File: config.mk
export PLATFORM = ihp-sg13g2
export DESIGN_NAME = alu_operand_server_flat
export DESIGN_NICKNAME = d
export VERILOG_FILES = /design/src/rtl/alu_operand_server_if.sv /design/src/rtl/alu_operand_server.sv /design/src/flat_wrapper.sv
export SDC_FILE = /design/constraint.sdc
export NUM_CORES = 1
export LEC_CHECK = 0
export BUFFER_PORTS_ARGS = -buffer_cell sg13g2_buf_2
export CAP_MARGIN = 20
export CORE_MARGIN = 18
export CORE_UTILIZATION = 57
export CTS_CLUSTER_DIAMETER = 120
export DETAILED_ROUTE_END_ITERATION = 8
export PLACE_DENSITY_LB_ADDON = 0.3
export SETUP_SLACK_MARGIN = 0.02
export SYNTH_ARGS = -nofsm -noshare
export SYNTH_HDL_FRONTEND = slang
export SYNTH_SLANG_ARGS = --single-unit
File: constraint.sdc
create_clock -name clk -period 1.28 [get_ports clk]
set_input_delay 0.192 -clock clk [delete_from_list [all_inputs] [get_ports clk]]
set_output_delay 0.192 -clock clk [all_outputs]
set_load 0.01 [all_outputs]
File: src/rtl/alu_operand_server_if.sv
// Issue-side request, ALU operand/result channel, external fill and status between the operand server and its peers.
// The server uses the slave modport; the issue unit / ALU side uses master.
interface alu_operand_server_if #(
  parameter int DATA_WIDTH = 16,
  parameter int ADDR_WIDTH = 4
);
  logic                  req_valid_i;
  logic                  req_ready_o;
  logic [ADDR_WIDTH-1:0] req_op0_addr_i;
  logic [ADDR_WIDTH-1:0] req_op1_addr_i;
  logic [ADDR_WIDTH-1:0] req_opd_addr_i;
  logic [DATA_WIDTH-1:0] op0_data_o;
  logic [DATA_WIDTH-1:0] op1_data_o;
  logic                  op0_valid_o;
  logic                  op1_valid_o;
  logic [ADDR_WIDTH-1:0] opd_addr_o;
  logic                  opd_store_success_o;
  logic                  opd_valid_i;
  logic [ADDR_WIDTH-1:0] opd_addr_i;
  logic [DATA_WIDTH-1:0] opd_data_i;
  logic                  fill_valid_i;
  logic [ADDR_WIDTH-1:0] fill_addr_i;
  logic [DATA_WIDTH-1:0] fill_data_i;
  logic                  flush_i;
  logic                  instr_done_o;
  logic                  err_o;

  modport slave (
    input  req_valid_i, req_op0_addr_i, req_op1_addr_i, req_opd_addr_i,
    input  opd_valid_i, opd_addr_i, opd_data_i,
    input  fill_valid_i, fill_addr_i, fill_data_i, flush_i,
    output req_ready_o, op0_data_o, op1_data_o, op0_valid_o, op1_valid_o,
    output opd_addr_o, opd_store_success_o, instr_done_o, err_o
  );

  modport master (
    output req_valid_i, req_op0_addr_i, req_op1_addr_i, req_opd_addr_i,
    output opd_valid_i, opd_addr_i, opd_data_i,
    output fill_valid_i, fill_addr_i, fill_data_i, flush_i,
    input  req_ready_o, op0_data_o, op1_data_o, op0_valid_o, op1_valid_o,
    input  opd_addr_o, opd_store_success_o, instr_done_o, err_o
  );
endinterface

File: src/rtl/alu_operand_server.sv
// Operand cache + IDLE/EXEC/DONE sequencer feeding the ALU; result lands one cycle after a matching opd_valid_i.
// One instruction in flight: req_ready_o is low for the whole EXEC state, which waits indefinitely for the ALU.
module alu_operand_server #(
  parameter int DATA_WIDTH = 16,
  parameter int ADDR_WIDTH = 4
) (
  input  logic                clk,
  input  logic                reset_n,
  alu_operand_server_if.slave bus
);
  localparam int DEPTH = 1 << ADDR_WIDTH;

  typedef enum logic [1:0] {IDLE, EXEC, DONE} state_t;

  state_t                state_q;
  logic [ADDR_WIDTH-1:0] op0_addr_q;
  logic [ADDR_WIDTH-1:0] op1_addr_q;
  logic [ADDR_WIDTH-1:0] opd_addr_q;
  logic [DATA_WIDTH-1:0] mem_q [DEPTH];
  logic [DEPTH-1:0]      vld_q;
  logic                  ready_q;
  logic                  succ_q;
  logic                  done_q;
  logic                  err_q;

  logic wb_hit;
  logic wb_miss;

  assign wb_hit  = (state_q == EXEC) && bus.opd_valid_i && (bus.opd_addr_i == opd_addr_q);
  assign wb_miss = (state_q == EXEC) && bus.opd_valid_i && (bus.opd_addr_i != opd_addr_q);

  // Writeback is assigned after the fill so it wins on an address collision.
  always_ff @(posedge clk or negedge reset_n) begin
    if (!reset_n) begin
      for (int i = 0; i < DEPTH; i++) mem_q[i] <= '0;
      vld_q <= '0;
    end else if (bus.flush_i) begin
      vld_q <= '0;
    end else begin
      if (bus.fill_valid_i) begin
        mem_q[bus.fill_addr_i] <= bus.fill_data_i;
        vld_q[bus.fill_addr_i] <= 1'b1;
      end
      if (wb_hit) begin
        mem_q[opd_addr_q] <= bus.opd_data_i;
        vld_q[opd_addr_q] <= 1'b1;
      end
    end
  end

  always_ff @(posedge clk or negedge reset_n) begin
    if (!reset_n) begin
      state_q    <= IDLE;
      op0_addr_q <= '0;
      op1_addr_q <= '0;
      opd_addr_q <= '0;
      ready_q    <= 1'b1;
      succ_q     <= 1'b0;
      done_q     <= 1'b0;
      err_q      <= 1'b0;
    end else begin
      succ_q <= 1'b0;
      done_q <= 1'b0;
      if (bus.flush_i) begin
        state_q <= IDLE;
        ready_q <= 1'b1;
        err_q   <= 1'b0;
      end else begin
        case (state_q)
          IDLE, DONE: begin
            if (bus.req_valid_i) begin
              op0_addr_q <= bus.req_op0_addr_i;
              op1_addr_q <= bus.req_op1_addr_i;
              opd_addr_q <= bus.req_opd_addr_i;
              state_q    <= EXEC;
              ready_q    <= 1'b0;
            end else begin
              state_q <= IDLE;
              ready_q <= 1'b1;
            end
          end
          EXEC: begin
            if (wb_hit) begin
              state_q <= DONE;
              ready_q <= 1'b1;
              succ_q  <= 1'b1;
              done_q  <= 1'b1;
            end else if (wb_miss) begin
              err_q <= 1'b1;
            end
          end
          default: begin
            state_q <= IDLE;
            ready_q <= 1'b1;
          end
        endcase
      end
    end
  end

  assign bus.req_ready_o         = ready_q;
  assign bus.op0_data_o          = mem_q[op0_addr_q];
  assign bus.op1_data_o          = mem_q[op1_addr_q];
  assign bus.op0_valid_o         = vld_q[op0_addr_q];
  assign bus.op1_valid_o         = vld_q[op1_addr_q];
  assign bus.opd_addr_o          = opd_addr_q;
  assign bus.opd_store_success_o = succ_q;
  assign bus.instr_done_o        = done_q;
  assign bus.err_o               = err_q;
endmodule

File: src/flat_wrapper.sv
// flat-port wrapper written by rule: the top's interface ports become plain ports
module alu_operand_server_flat 
#(
  parameter int DATA_WIDTH = 16,
  parameter int ADDR_WIDTH = 4
)
  (clk, reset_n, bus_req_valid_i, bus_req_op0_addr_i, bus_req_op1_addr_i, bus_req_opd_addr_i, bus_opd_valid_i, bus_opd_addr_i, bus_opd_data_i, bus_fill_valid_i, bus_fill_addr_i, bus_fill_data_i, bus_flush_i, bus_req_ready_o, bus_op0_data_o, bus_op1_data_o, bus_op0_valid_o, bus_op1_valid_o, bus_opd_addr_o, bus_opd_store_success_o, bus_instr_done_o, bus_err_o);
  alu_operand_server_if #(.DATA_WIDTH(DATA_WIDTH), .ADDR_WIDTH(ADDR_WIDTH)) bus_i ();
  input  logic clk;
  input  logic reset_n;
  input wire logic [$bits(bus_i.req_valid_i)-1:0] bus_req_valid_i;
  input wire logic [$bits(bus_i.req_op0_addr_i)-1:0] bus_req_op0_addr_i;
  input wire logic [$bits(bus_i.req_op1_addr_i)-1:0] bus_req_op1_addr_i;
  input wire logic [$bits(bus_i.req_opd_addr_i)-1:0] bus_req_opd_addr_i;
  input wire logic [$bits(bus_i.opd_valid_i)-1:0] bus_opd_valid_i;
  input wire logic [$bits(bus_i.opd_addr_i)-1:0] bus_opd_addr_i;
  input wire logic [$bits(bus_i.opd_data_i)-1:0] bus_opd_data_i;
  input wire logic [$bits(bus_i.fill_valid_i)-1:0] bus_fill_valid_i;
  input wire logic [$bits(bus_i.fill_addr_i)-1:0] bus_fill_addr_i;
  input wire logic [$bits(bus_i.fill_data_i)-1:0] bus_fill_data_i;
  input wire logic [$bits(bus_i.flush_i)-1:0] bus_flush_i;
  output wire logic [$bits(bus_i.req_ready_o)-1:0] bus_req_ready_o;
  output wire logic [$bits(bus_i.op0_data_o)-1:0] bus_op0_data_o;
  output wire logic [$bits(bus_i.op1_data_o)-1:0] bus_op1_data_o;
  output wire logic [$bits(bus_i.op0_valid_o)-1:0] bus_op0_valid_o;
  output wire logic [$bits(bus_i.op1_valid_o)-1:0] bus_op1_valid_o;
  output wire logic [$bits(bus_i.opd_addr_o)-1:0] bus_opd_addr_o;
  output wire logic [$bits(bus_i.opd_store_success_o)-1:0] bus_opd_store_success_o;
  output wire logic [$bits(bus_i.instr_done_o)-1:0] bus_instr_done_o;
  output wire logic [$bits(bus_i.err_o)-1:0] bus_err_o;
  assign bus_i.req_valid_i = bus_req_valid_i;
  assign bus_i.req_op0_addr_i = bus_req_op0_addr_i;
  assign bus_i.req_op1_addr_i = bus_req_op1_addr_i;
  assign bus_i.req_opd_addr_i = bus_req_opd_addr_i;
  assign bus_i.opd_valid_i = bus_opd_valid_i;
  assign bus_i.opd_addr_i = bus_opd_addr_i;
  assign bus_i.opd_data_i = bus_opd_data_i;
  assign bus_i.fill_valid_i = bus_fill_valid_i;
  assign bus_i.fill_addr_i = bus_fill_addr_i;
  assign bus_i.fill_data_i = bus_fill_data_i;
  assign bus_i.flush_i = bus_flush_i;
  assign bus_req_ready_o = bus_i.req_ready_o;
  assign bus_op0_data_o = bus_i.op0_data_o;
  assign bus_op1_data_o = bus_i.op1_data_o;
  assign bus_op0_valid_o = bus_i.op0_valid_o;
  assign bus_op1_valid_o = bus_i.op1_valid_o;
  assign bus_opd_addr_o = bus_i.opd_addr_o;
  assign bus_opd_store_success_o = bus_i.opd_store_success_o;
  assign bus_instr_done_o = bus_i.instr_done_o;
  assign bus_err_o = bus_i.err_o;
  alu_operand_server #(.DATA_WIDTH(DATA_WIDTH), .ADDR_WIDTH(ADDR_WIDTH)) u_core (.clk(clk), .reset_n(reset_n), .bus(bus_i));
endmodule
==> metrics, run 1 <==
run status=finished, violations left; failing checks=setup timing; worst stage delay on the critical path=0.22 ns; Die W=290 um; H-Tree Depth=3; Total Power=34.8 mW; CTS tree=done; area of the multi-input gates=18300 um^2; Crit. End Element=primary output; # diodes=0; number of nets in the layout=2802; Layout Skew=0.0106 ns; fraction of layout cells with a size suffix above 1=0.273; initial antenna violation count=0; clk root buf=buf_8; max-fanout violation count=0; setup TNS=-51.31 ns; Port Buffers=99; Synth Register Bits=289; worst hold path type=input port to flop; Layout area overhead=35.7%; CTS max path bufs=3; Worst IR Drop VDD=0.0103 V; pin count of the biggest net entering global routing=9; Setup Crit Path Kind=flop to primary output; DRT iter0 DRCs=4195; Max-cap violations=0; Final setup violation count=299; post-route setup slack=-0.359 ns; Sink Count=289; Finished Layout Cells=2747; hold_buf cts=0; die area=83800 um^2; busiest grt layer=Metal2; final hold viol count=0; Metal2 Track Usage GR=0.473; Max Transition Viols Final=0; cell total after placement=2572; antenna-violating nets left=0; Setup WS pre-CTS=-0.263 ns; Placer Congestion=0.634; relative max-transition margin=0.825; most frequent cells in the layout=dfrbpq_1, buf_1, inv_1; height of the chip=290 um; register area=14200 um^2; vias in the first global route=21600; global routing Metal3 resource utilization=0.287; Crit Path Max Fanout=7; cell row count=66; Crit path arrival time=1.45 ns; placed cell area=42600 um^2; worst r2r path cells=10; Critical Path Start Type=flop; post-synthesis cell count=2176; register area share after synthesis=0.386; clock edge transition at the registers on the reported setup and hold paths=0.03 ns; gr ovfl total=0; CP required=1.09 ns; first-pass GRT wire length=189 mm; cell chain of the critical path=buf_16, buf_8, buf_1, mux4_1, a22oi_1, nand2_1, buf_2; design area=49700 um^2; syn nets=2234; via count=25300; Yosys cell types=32; Power Dens Cells=700 nW/um^2; post-layout min period=1.64 ns; destination of the worst hold path=u_core.bus.opd_addr_o[3]; hold_sp=bus_req_opd_addr_i[3]; Tapcell Cnt=0; fmax=0.610 GHz; Core ar.=63100 um^2; final wirelength=151 mm; clock latency on the worst-skew pair=0.32 ns; most common cell after layout, fill and taps aside=dfrbpq_1; reg2reg end=u_core.mem_q[169]; Initial Utilization=0.581; synthesized area per cell=16.8 um^2; Num CTS Buffers=46; area of the mapped netlist=36600 um^2; drt drc=0; drt wl/cell=54.9 um; Leak=1440 nW; Post-DP HPWL=98.8 mm; Fill cells=2010; R2R Path Start=u_core.state_q[0]; synth warn=1; R2R Setup Slk=-0.32 ns; final worst path period share=1.28; Detailed Routing Iterations Pass 1=5; vias per inst=9.22; CP max-delay cell=dfrbpq_2; Hold Crit Depth=2; Metal4 Usage GRT=0.0697; I/O pin cnt=100; worst slew pin tran=0.439 ns; Total GRT Usage=0.202; RSZ-0062 raised after global routing=true
[worst max-delay path by stage]
stage	start	end	slack (ns)
floorplan	u_core.bus.opd_addr_o[1]	u_core.mem_q[58]	0.03
CTS	u_core.op0_addr_q[2]	bus_op0_data_o[15]	-0.35
detailed placement	bus_opd_valid_i	u_core.mem_q[25]	-0.26
global route	u_core.op1_addr_q[2]	bus_op1_data_o[11]	-0.44
global placement	bus_opd_valid_i	u_core.mem_q[24]	-0.31
finish	u_core.op0_addr_q[0]	bus_op0_data_o[5]	-0.36
[flip-flops by register name (all words and copies together) (netlist names)]
| name | cells |
|---|---|
| u_core.state_q | 2 |
| u_core.op1_addr_q | 4 |
| u_core.vld_q | 16 |
| u_core.bus.opd_addr_o | 4 |
| u_core.bus.err_o | 1 |
| u_core.bus.req_ready_o | 1 |
| u_core.mem_q | 256 |
| u_core.bus.opd_store_success_o | 1 |
| u_core.op0_addr_q | 4 |
[worst max-delay path: cells and delay by family, from the launching register on]
family	cells	cell delay, ns
AND/OR/NAND/NOR	1	0.12
flip-flops	1	0.22
AO/OA/AOI/OAI	1	0.17
buffers and inverters	4	0.42
multiplexers	1	0.19
[cells by family after synthesis]
logic type             count (synthesis)  synth area share
AND/OR/NAND/NOR                      738             0.192
buffers and inverters                577             0.130
AO/OA/AOI/OAI                        404             0.135
flip-flops                           289             0.386
multiplexers                         164             0.155
XOR/XNOR                               4           0.00158
[per-stage QoR]
stage / hold slack, ns / util
2_1_floorplan: 0.273 / -
3_3_place_gp: 0.290 / 0.676
3_5_place_dp: 0.298 / 0.676
4_1_cts: 0.0290 / 0.759
5_1_grt: 0.0251 / 0.788
6_report: 0.0626 / 0.788
[power breakdown]
part           switching (mW)  total [mW]  internal (mW)
Combinational            5.07        10.9           5.81
Sequential               1.42        15.8           14.3
Clock                    3.00        8.16           5.16
Total                    9.49        34.8           25.3
[layer usage]
metal / up-vias / wire (um) / part of all wire
Metal3: 3693 / 56200 / 0.37
Metal5: - / 3300 / 0.022
Metal1: 9610 / - / -
Metal2: 11600 / 56800 / 0.38
Metal4: 431 / 34400 / 0.23
[layout make-up]
class / instances / share of cell area
Clock buffer: 50 / 0.0417
Sequential cell: 289 / 0.285
Clock inverter: 1 / 0.000109
Multi-Input combinational cell: 1310 / 0.369
Timing Repair Buffer: 850 / 0.277
Inverter: 247 / 0.0272
[synthesized netlist by cell type]
master	instances	area share
dfrbpq_1	289	0.39
inv_1	246	0.037
a221oi_1	195	0.077
nor3_1	195	0.048
mux4_1	136	0.14
a22oi_1	129	0.038
buf_2	125	0.031
buf_1	124	0.025
nor2_1	121	0.024
nor4_1	83	0.025
nand3_1	79	0.020
nand2_1	69	0.014
o21ai_1	67	0.017
buf_4	59	0.023
nand3b_1	40	0.014
nand2b_1	37	0.0092
nand4_1	29	0.0086
mux2_1	28	0.014
or3_1	24	0.0083
buf_8	22	0.014
and4_1	16	0.0063
a21oi_1	13	0.0032
or2_1	13	0.0032
nor2b_1	9	0.0022
or4_1	9	0.0036
nor4_2	5	0.0030
nor3_2	4	0.0018
xor2_1	4	0.0016
and2_1	3	0.00074
and3_1	1	0.00035
inv_2	1	0.00020
nand2_2	1	0.00030
[what timing repair did]
item / CTS / global route
setup buffers: 89 / 58
pin swaps: 214 / 137
resized for setup: 262 / 182
endpoints found under the setup margin: 282 / 304
Note: power is estimated with default switching activity, not from simulation.
==> run 2, diff against run 1 <==
Clock period 1.28 ns to 1.5 ns, I/O delays scaled along.
==> run 2 against run 1 <==
The flow still finishes with violations (setup timing). Highest routed layer unchanged. Critical path depth is the same. Critical endpoint is now bus_op1_data_o[15]. Clock skew grew 0.0099 ns. Via count shrank 13%.
==> metrics, run 2 (synthesized netlist as in run 1, its figures left out) <==
drt wl/cell=48.5 um (-12%); Leak=1600 nW (+11%); DRT iter0 DRCs=2713 (-35%); final worst path period share=1.10; Num CTS Buffers=46 (unchanged); gr ovfl total=0 (unchanged); final hold viol count=0 (unchanged); Layout area overhead=17.9%; Crit path arrival time=1.42 ns (-0.03 ns); Total GRT Usage=0.186 (-0.0164); Sink Count=289 (unchanged); clk root buf=buf_8; destination of the worst hold path=u_core.op0_addr_q[1]; CTS max path bufs=3 (unchanged); Setup WS pre-CTS=-0.0791 ns (+0.184 ns); Critical Path Start Type=flop; die area=83800 um^2 (unchanged); Tapcell Cnt=0 (unchanged); Crit. End Element=primary output; post-layout min period=1.64 ns; fraction of layout cells with a size suffix above 1=0.198 (-0.0742); first-pass GRT wire length=174 mm (-8.0%); number of nets in the layout=2600 (-7.2%); R2R Setup Slk=0.04 ns (+0.36 ns); Placer Congestion=0.621 (-2.1%); RSZ-0062 raised after global routing=true; Final setup violation count=33 (-89%); hold_buf cts=0 (unchanged); failing checks=setup timing; Post-DP HPWL=95.8 mm (-3.0%); R2R Path Start=u_core.state_q[1]; relative max-transition margin=0.843 (+0.0176); Initial Utilization=0.581 (unchanged); drt drc=0 (unchanged); design area=43200 um^2 (-13%); CP Buf/Inv Count=4 (unchanged); vias per inst=8.62 (-6.6%); clock edge transition at the registers on the reported setup and hold paths=0.03 ns (about the same); worst stage delay on the critical path=0.22 ns (about the same); Detailed Routing Iterations Pass 1=5 (unchanged); max-fanout violation count=0 (unchanged); final wirelength=123 mm (-18%); Crit path max-delay family=buffers and inverters; Top reg by flops=u_core.mem_q; initial antenna violation count=0 (unchanged); height of the chip=290 um (unchanged); Layout Skew=0.0205 ns (+0.00990 ns); cell chain of the critical path=buf_16, buf_1, buf_16, mux4_1, a22oi_1, nand2_2, buf_2; max reg flops=256 (unchanged); I/O pin cnt=100 (unchanged); worst hold path type=input port to flop; worst r2r path cells=8 (-2); Die W=290 um (unchanged); placed cell area=39600 um^2 (-7.0%); most common cell after layout, fill and taps aside=dfrbpq_1; most frequent cells in the layout=dfrbpq_1, buf_1, inv_1; clock latency on the worst-skew pair=0.32 ns (about the same); Hold Crit Depth=2 (unchanged); fmax=0.609 GHz; run status=finished, violations left; # diodes=0 (unchanged); pin count of the biggest net entering global routing=9 (unchanged); Max Transition Viols Final=0 (unchanged); CP required=1.27 ns (+0.18 ns); hold_sp=bus_req_op0_addr_i[1]; post-route setup slack=-0.143 ns (+0.216 ns); Power Dens Cells=654 nW/um^2 (-6.5%); cell row count=66 (unchanged); largest registers=u_core.mem_q: 256 flops, u_core.vld_q: 16 flops; vias in the first global route=20500 (-5.0%); via count=21900 (-13%); Setup Crit Path Kind=flop to primary output; CTS tree=done; Max-cap violations=0 (unchanged); Worst IR Drop VDD=0.0103 V (-0.24%); Critical Path Stages=7 (unchanged); Port Buffers=99 (unchanged); reg2reg end=u_core.mem_q[67]; worst slew pin tran=0.395 ns (-0.0440 ns); H-Tree Depth=3 (unchanged); CP max-delay cell=dfrbpq_2; Core ar.=63100 um^2 (unchanged); CP most frequent cell=buf_16; Crit Path Max Fanout=8 (+1); antenna-violating nets left=0 (unchanged)
==> run 2: changes by cell type in the layout (fill, tap and decap cells not counted), sizes merged <==
cell  before  now
buf      900  698
==> run 2: power breakdown <==
part	internal (mW)	switching, mW
clock	4.40	2.46
sequential	12.2	1.02
combinational	4.38	3.78
total	21.0	7.26
==> run 2: metrics by stage <==
| stage | hold slack [ns] | setup TNS (ns) | instances | power (mW) | utilization |
|---|---|---|---|---|---|
| CTS | 0.0717 | -3.43 | 2518 | 27.6 | 0.673 |
| finish | 0.0982 | -2.80 | 2545 | 28.3 | 0.685 |
| global placement | 0.285 | -1.71 | 2463 | 20.1 | 0.628 |
| floorplan | 0.273 | 0 | 2176 | 17.6 | - |
| global route | 0.0575 | -6.25 | 2545 | 28.9 | 0.685 |
| detailed placement | 0.294 | -1.55 | 2463 | 20.3 | 0.628 |
==> run 2: metal layers <==
metal,track usage,part of all wire,wire (um),vias up
Metal5,0.00508,0.014,1730,-
Metal4,0.0459,0.16,19500,151
Metal3,0.287,0.43,52700,2266
Metal2,0.423,0.40,49500,10300
Metal1,-,-,-,9190
==> run 2: layout make-up <==
cell class,instances,area [um^2]
clock buffer,50,2070
clock inverter,1,5.44
fill,2835,19900
inverter,247,1350
multi-input combinational,1310,17900
sequential,289,14200
timing repair buffer,648,7710
==> run 2: worst max path at each step <==
stage,from,endpoint,slack [ns]
detailed placement,bus_opd_addr_i[3],u_core.mem_q[30],-0.08
finish,u_core.op1_addr_q[2],bus_op1_data_o[15],-0.14
global placement,bus_opd_addr_i[3],u_core.mem_q[23],-0.12
global route,u_core.op1_addr_q[2],bus_op1_data_o[6],-0.25
CTS,u_core.op1_addr_q[2],bus_op1_data_o[3],-0.14
floorplan,u_core.op0_addr_q[2],bus_op0_data_o[10],0.19
==> run 2: repair_timing <==
action                                  CTS  global route
hold endpoints to repair                  0             0
endpoints found under the setup margin   52           228
gates resized for setup                  96            69
pin swaps                                43            48
setup buffers                             4            29
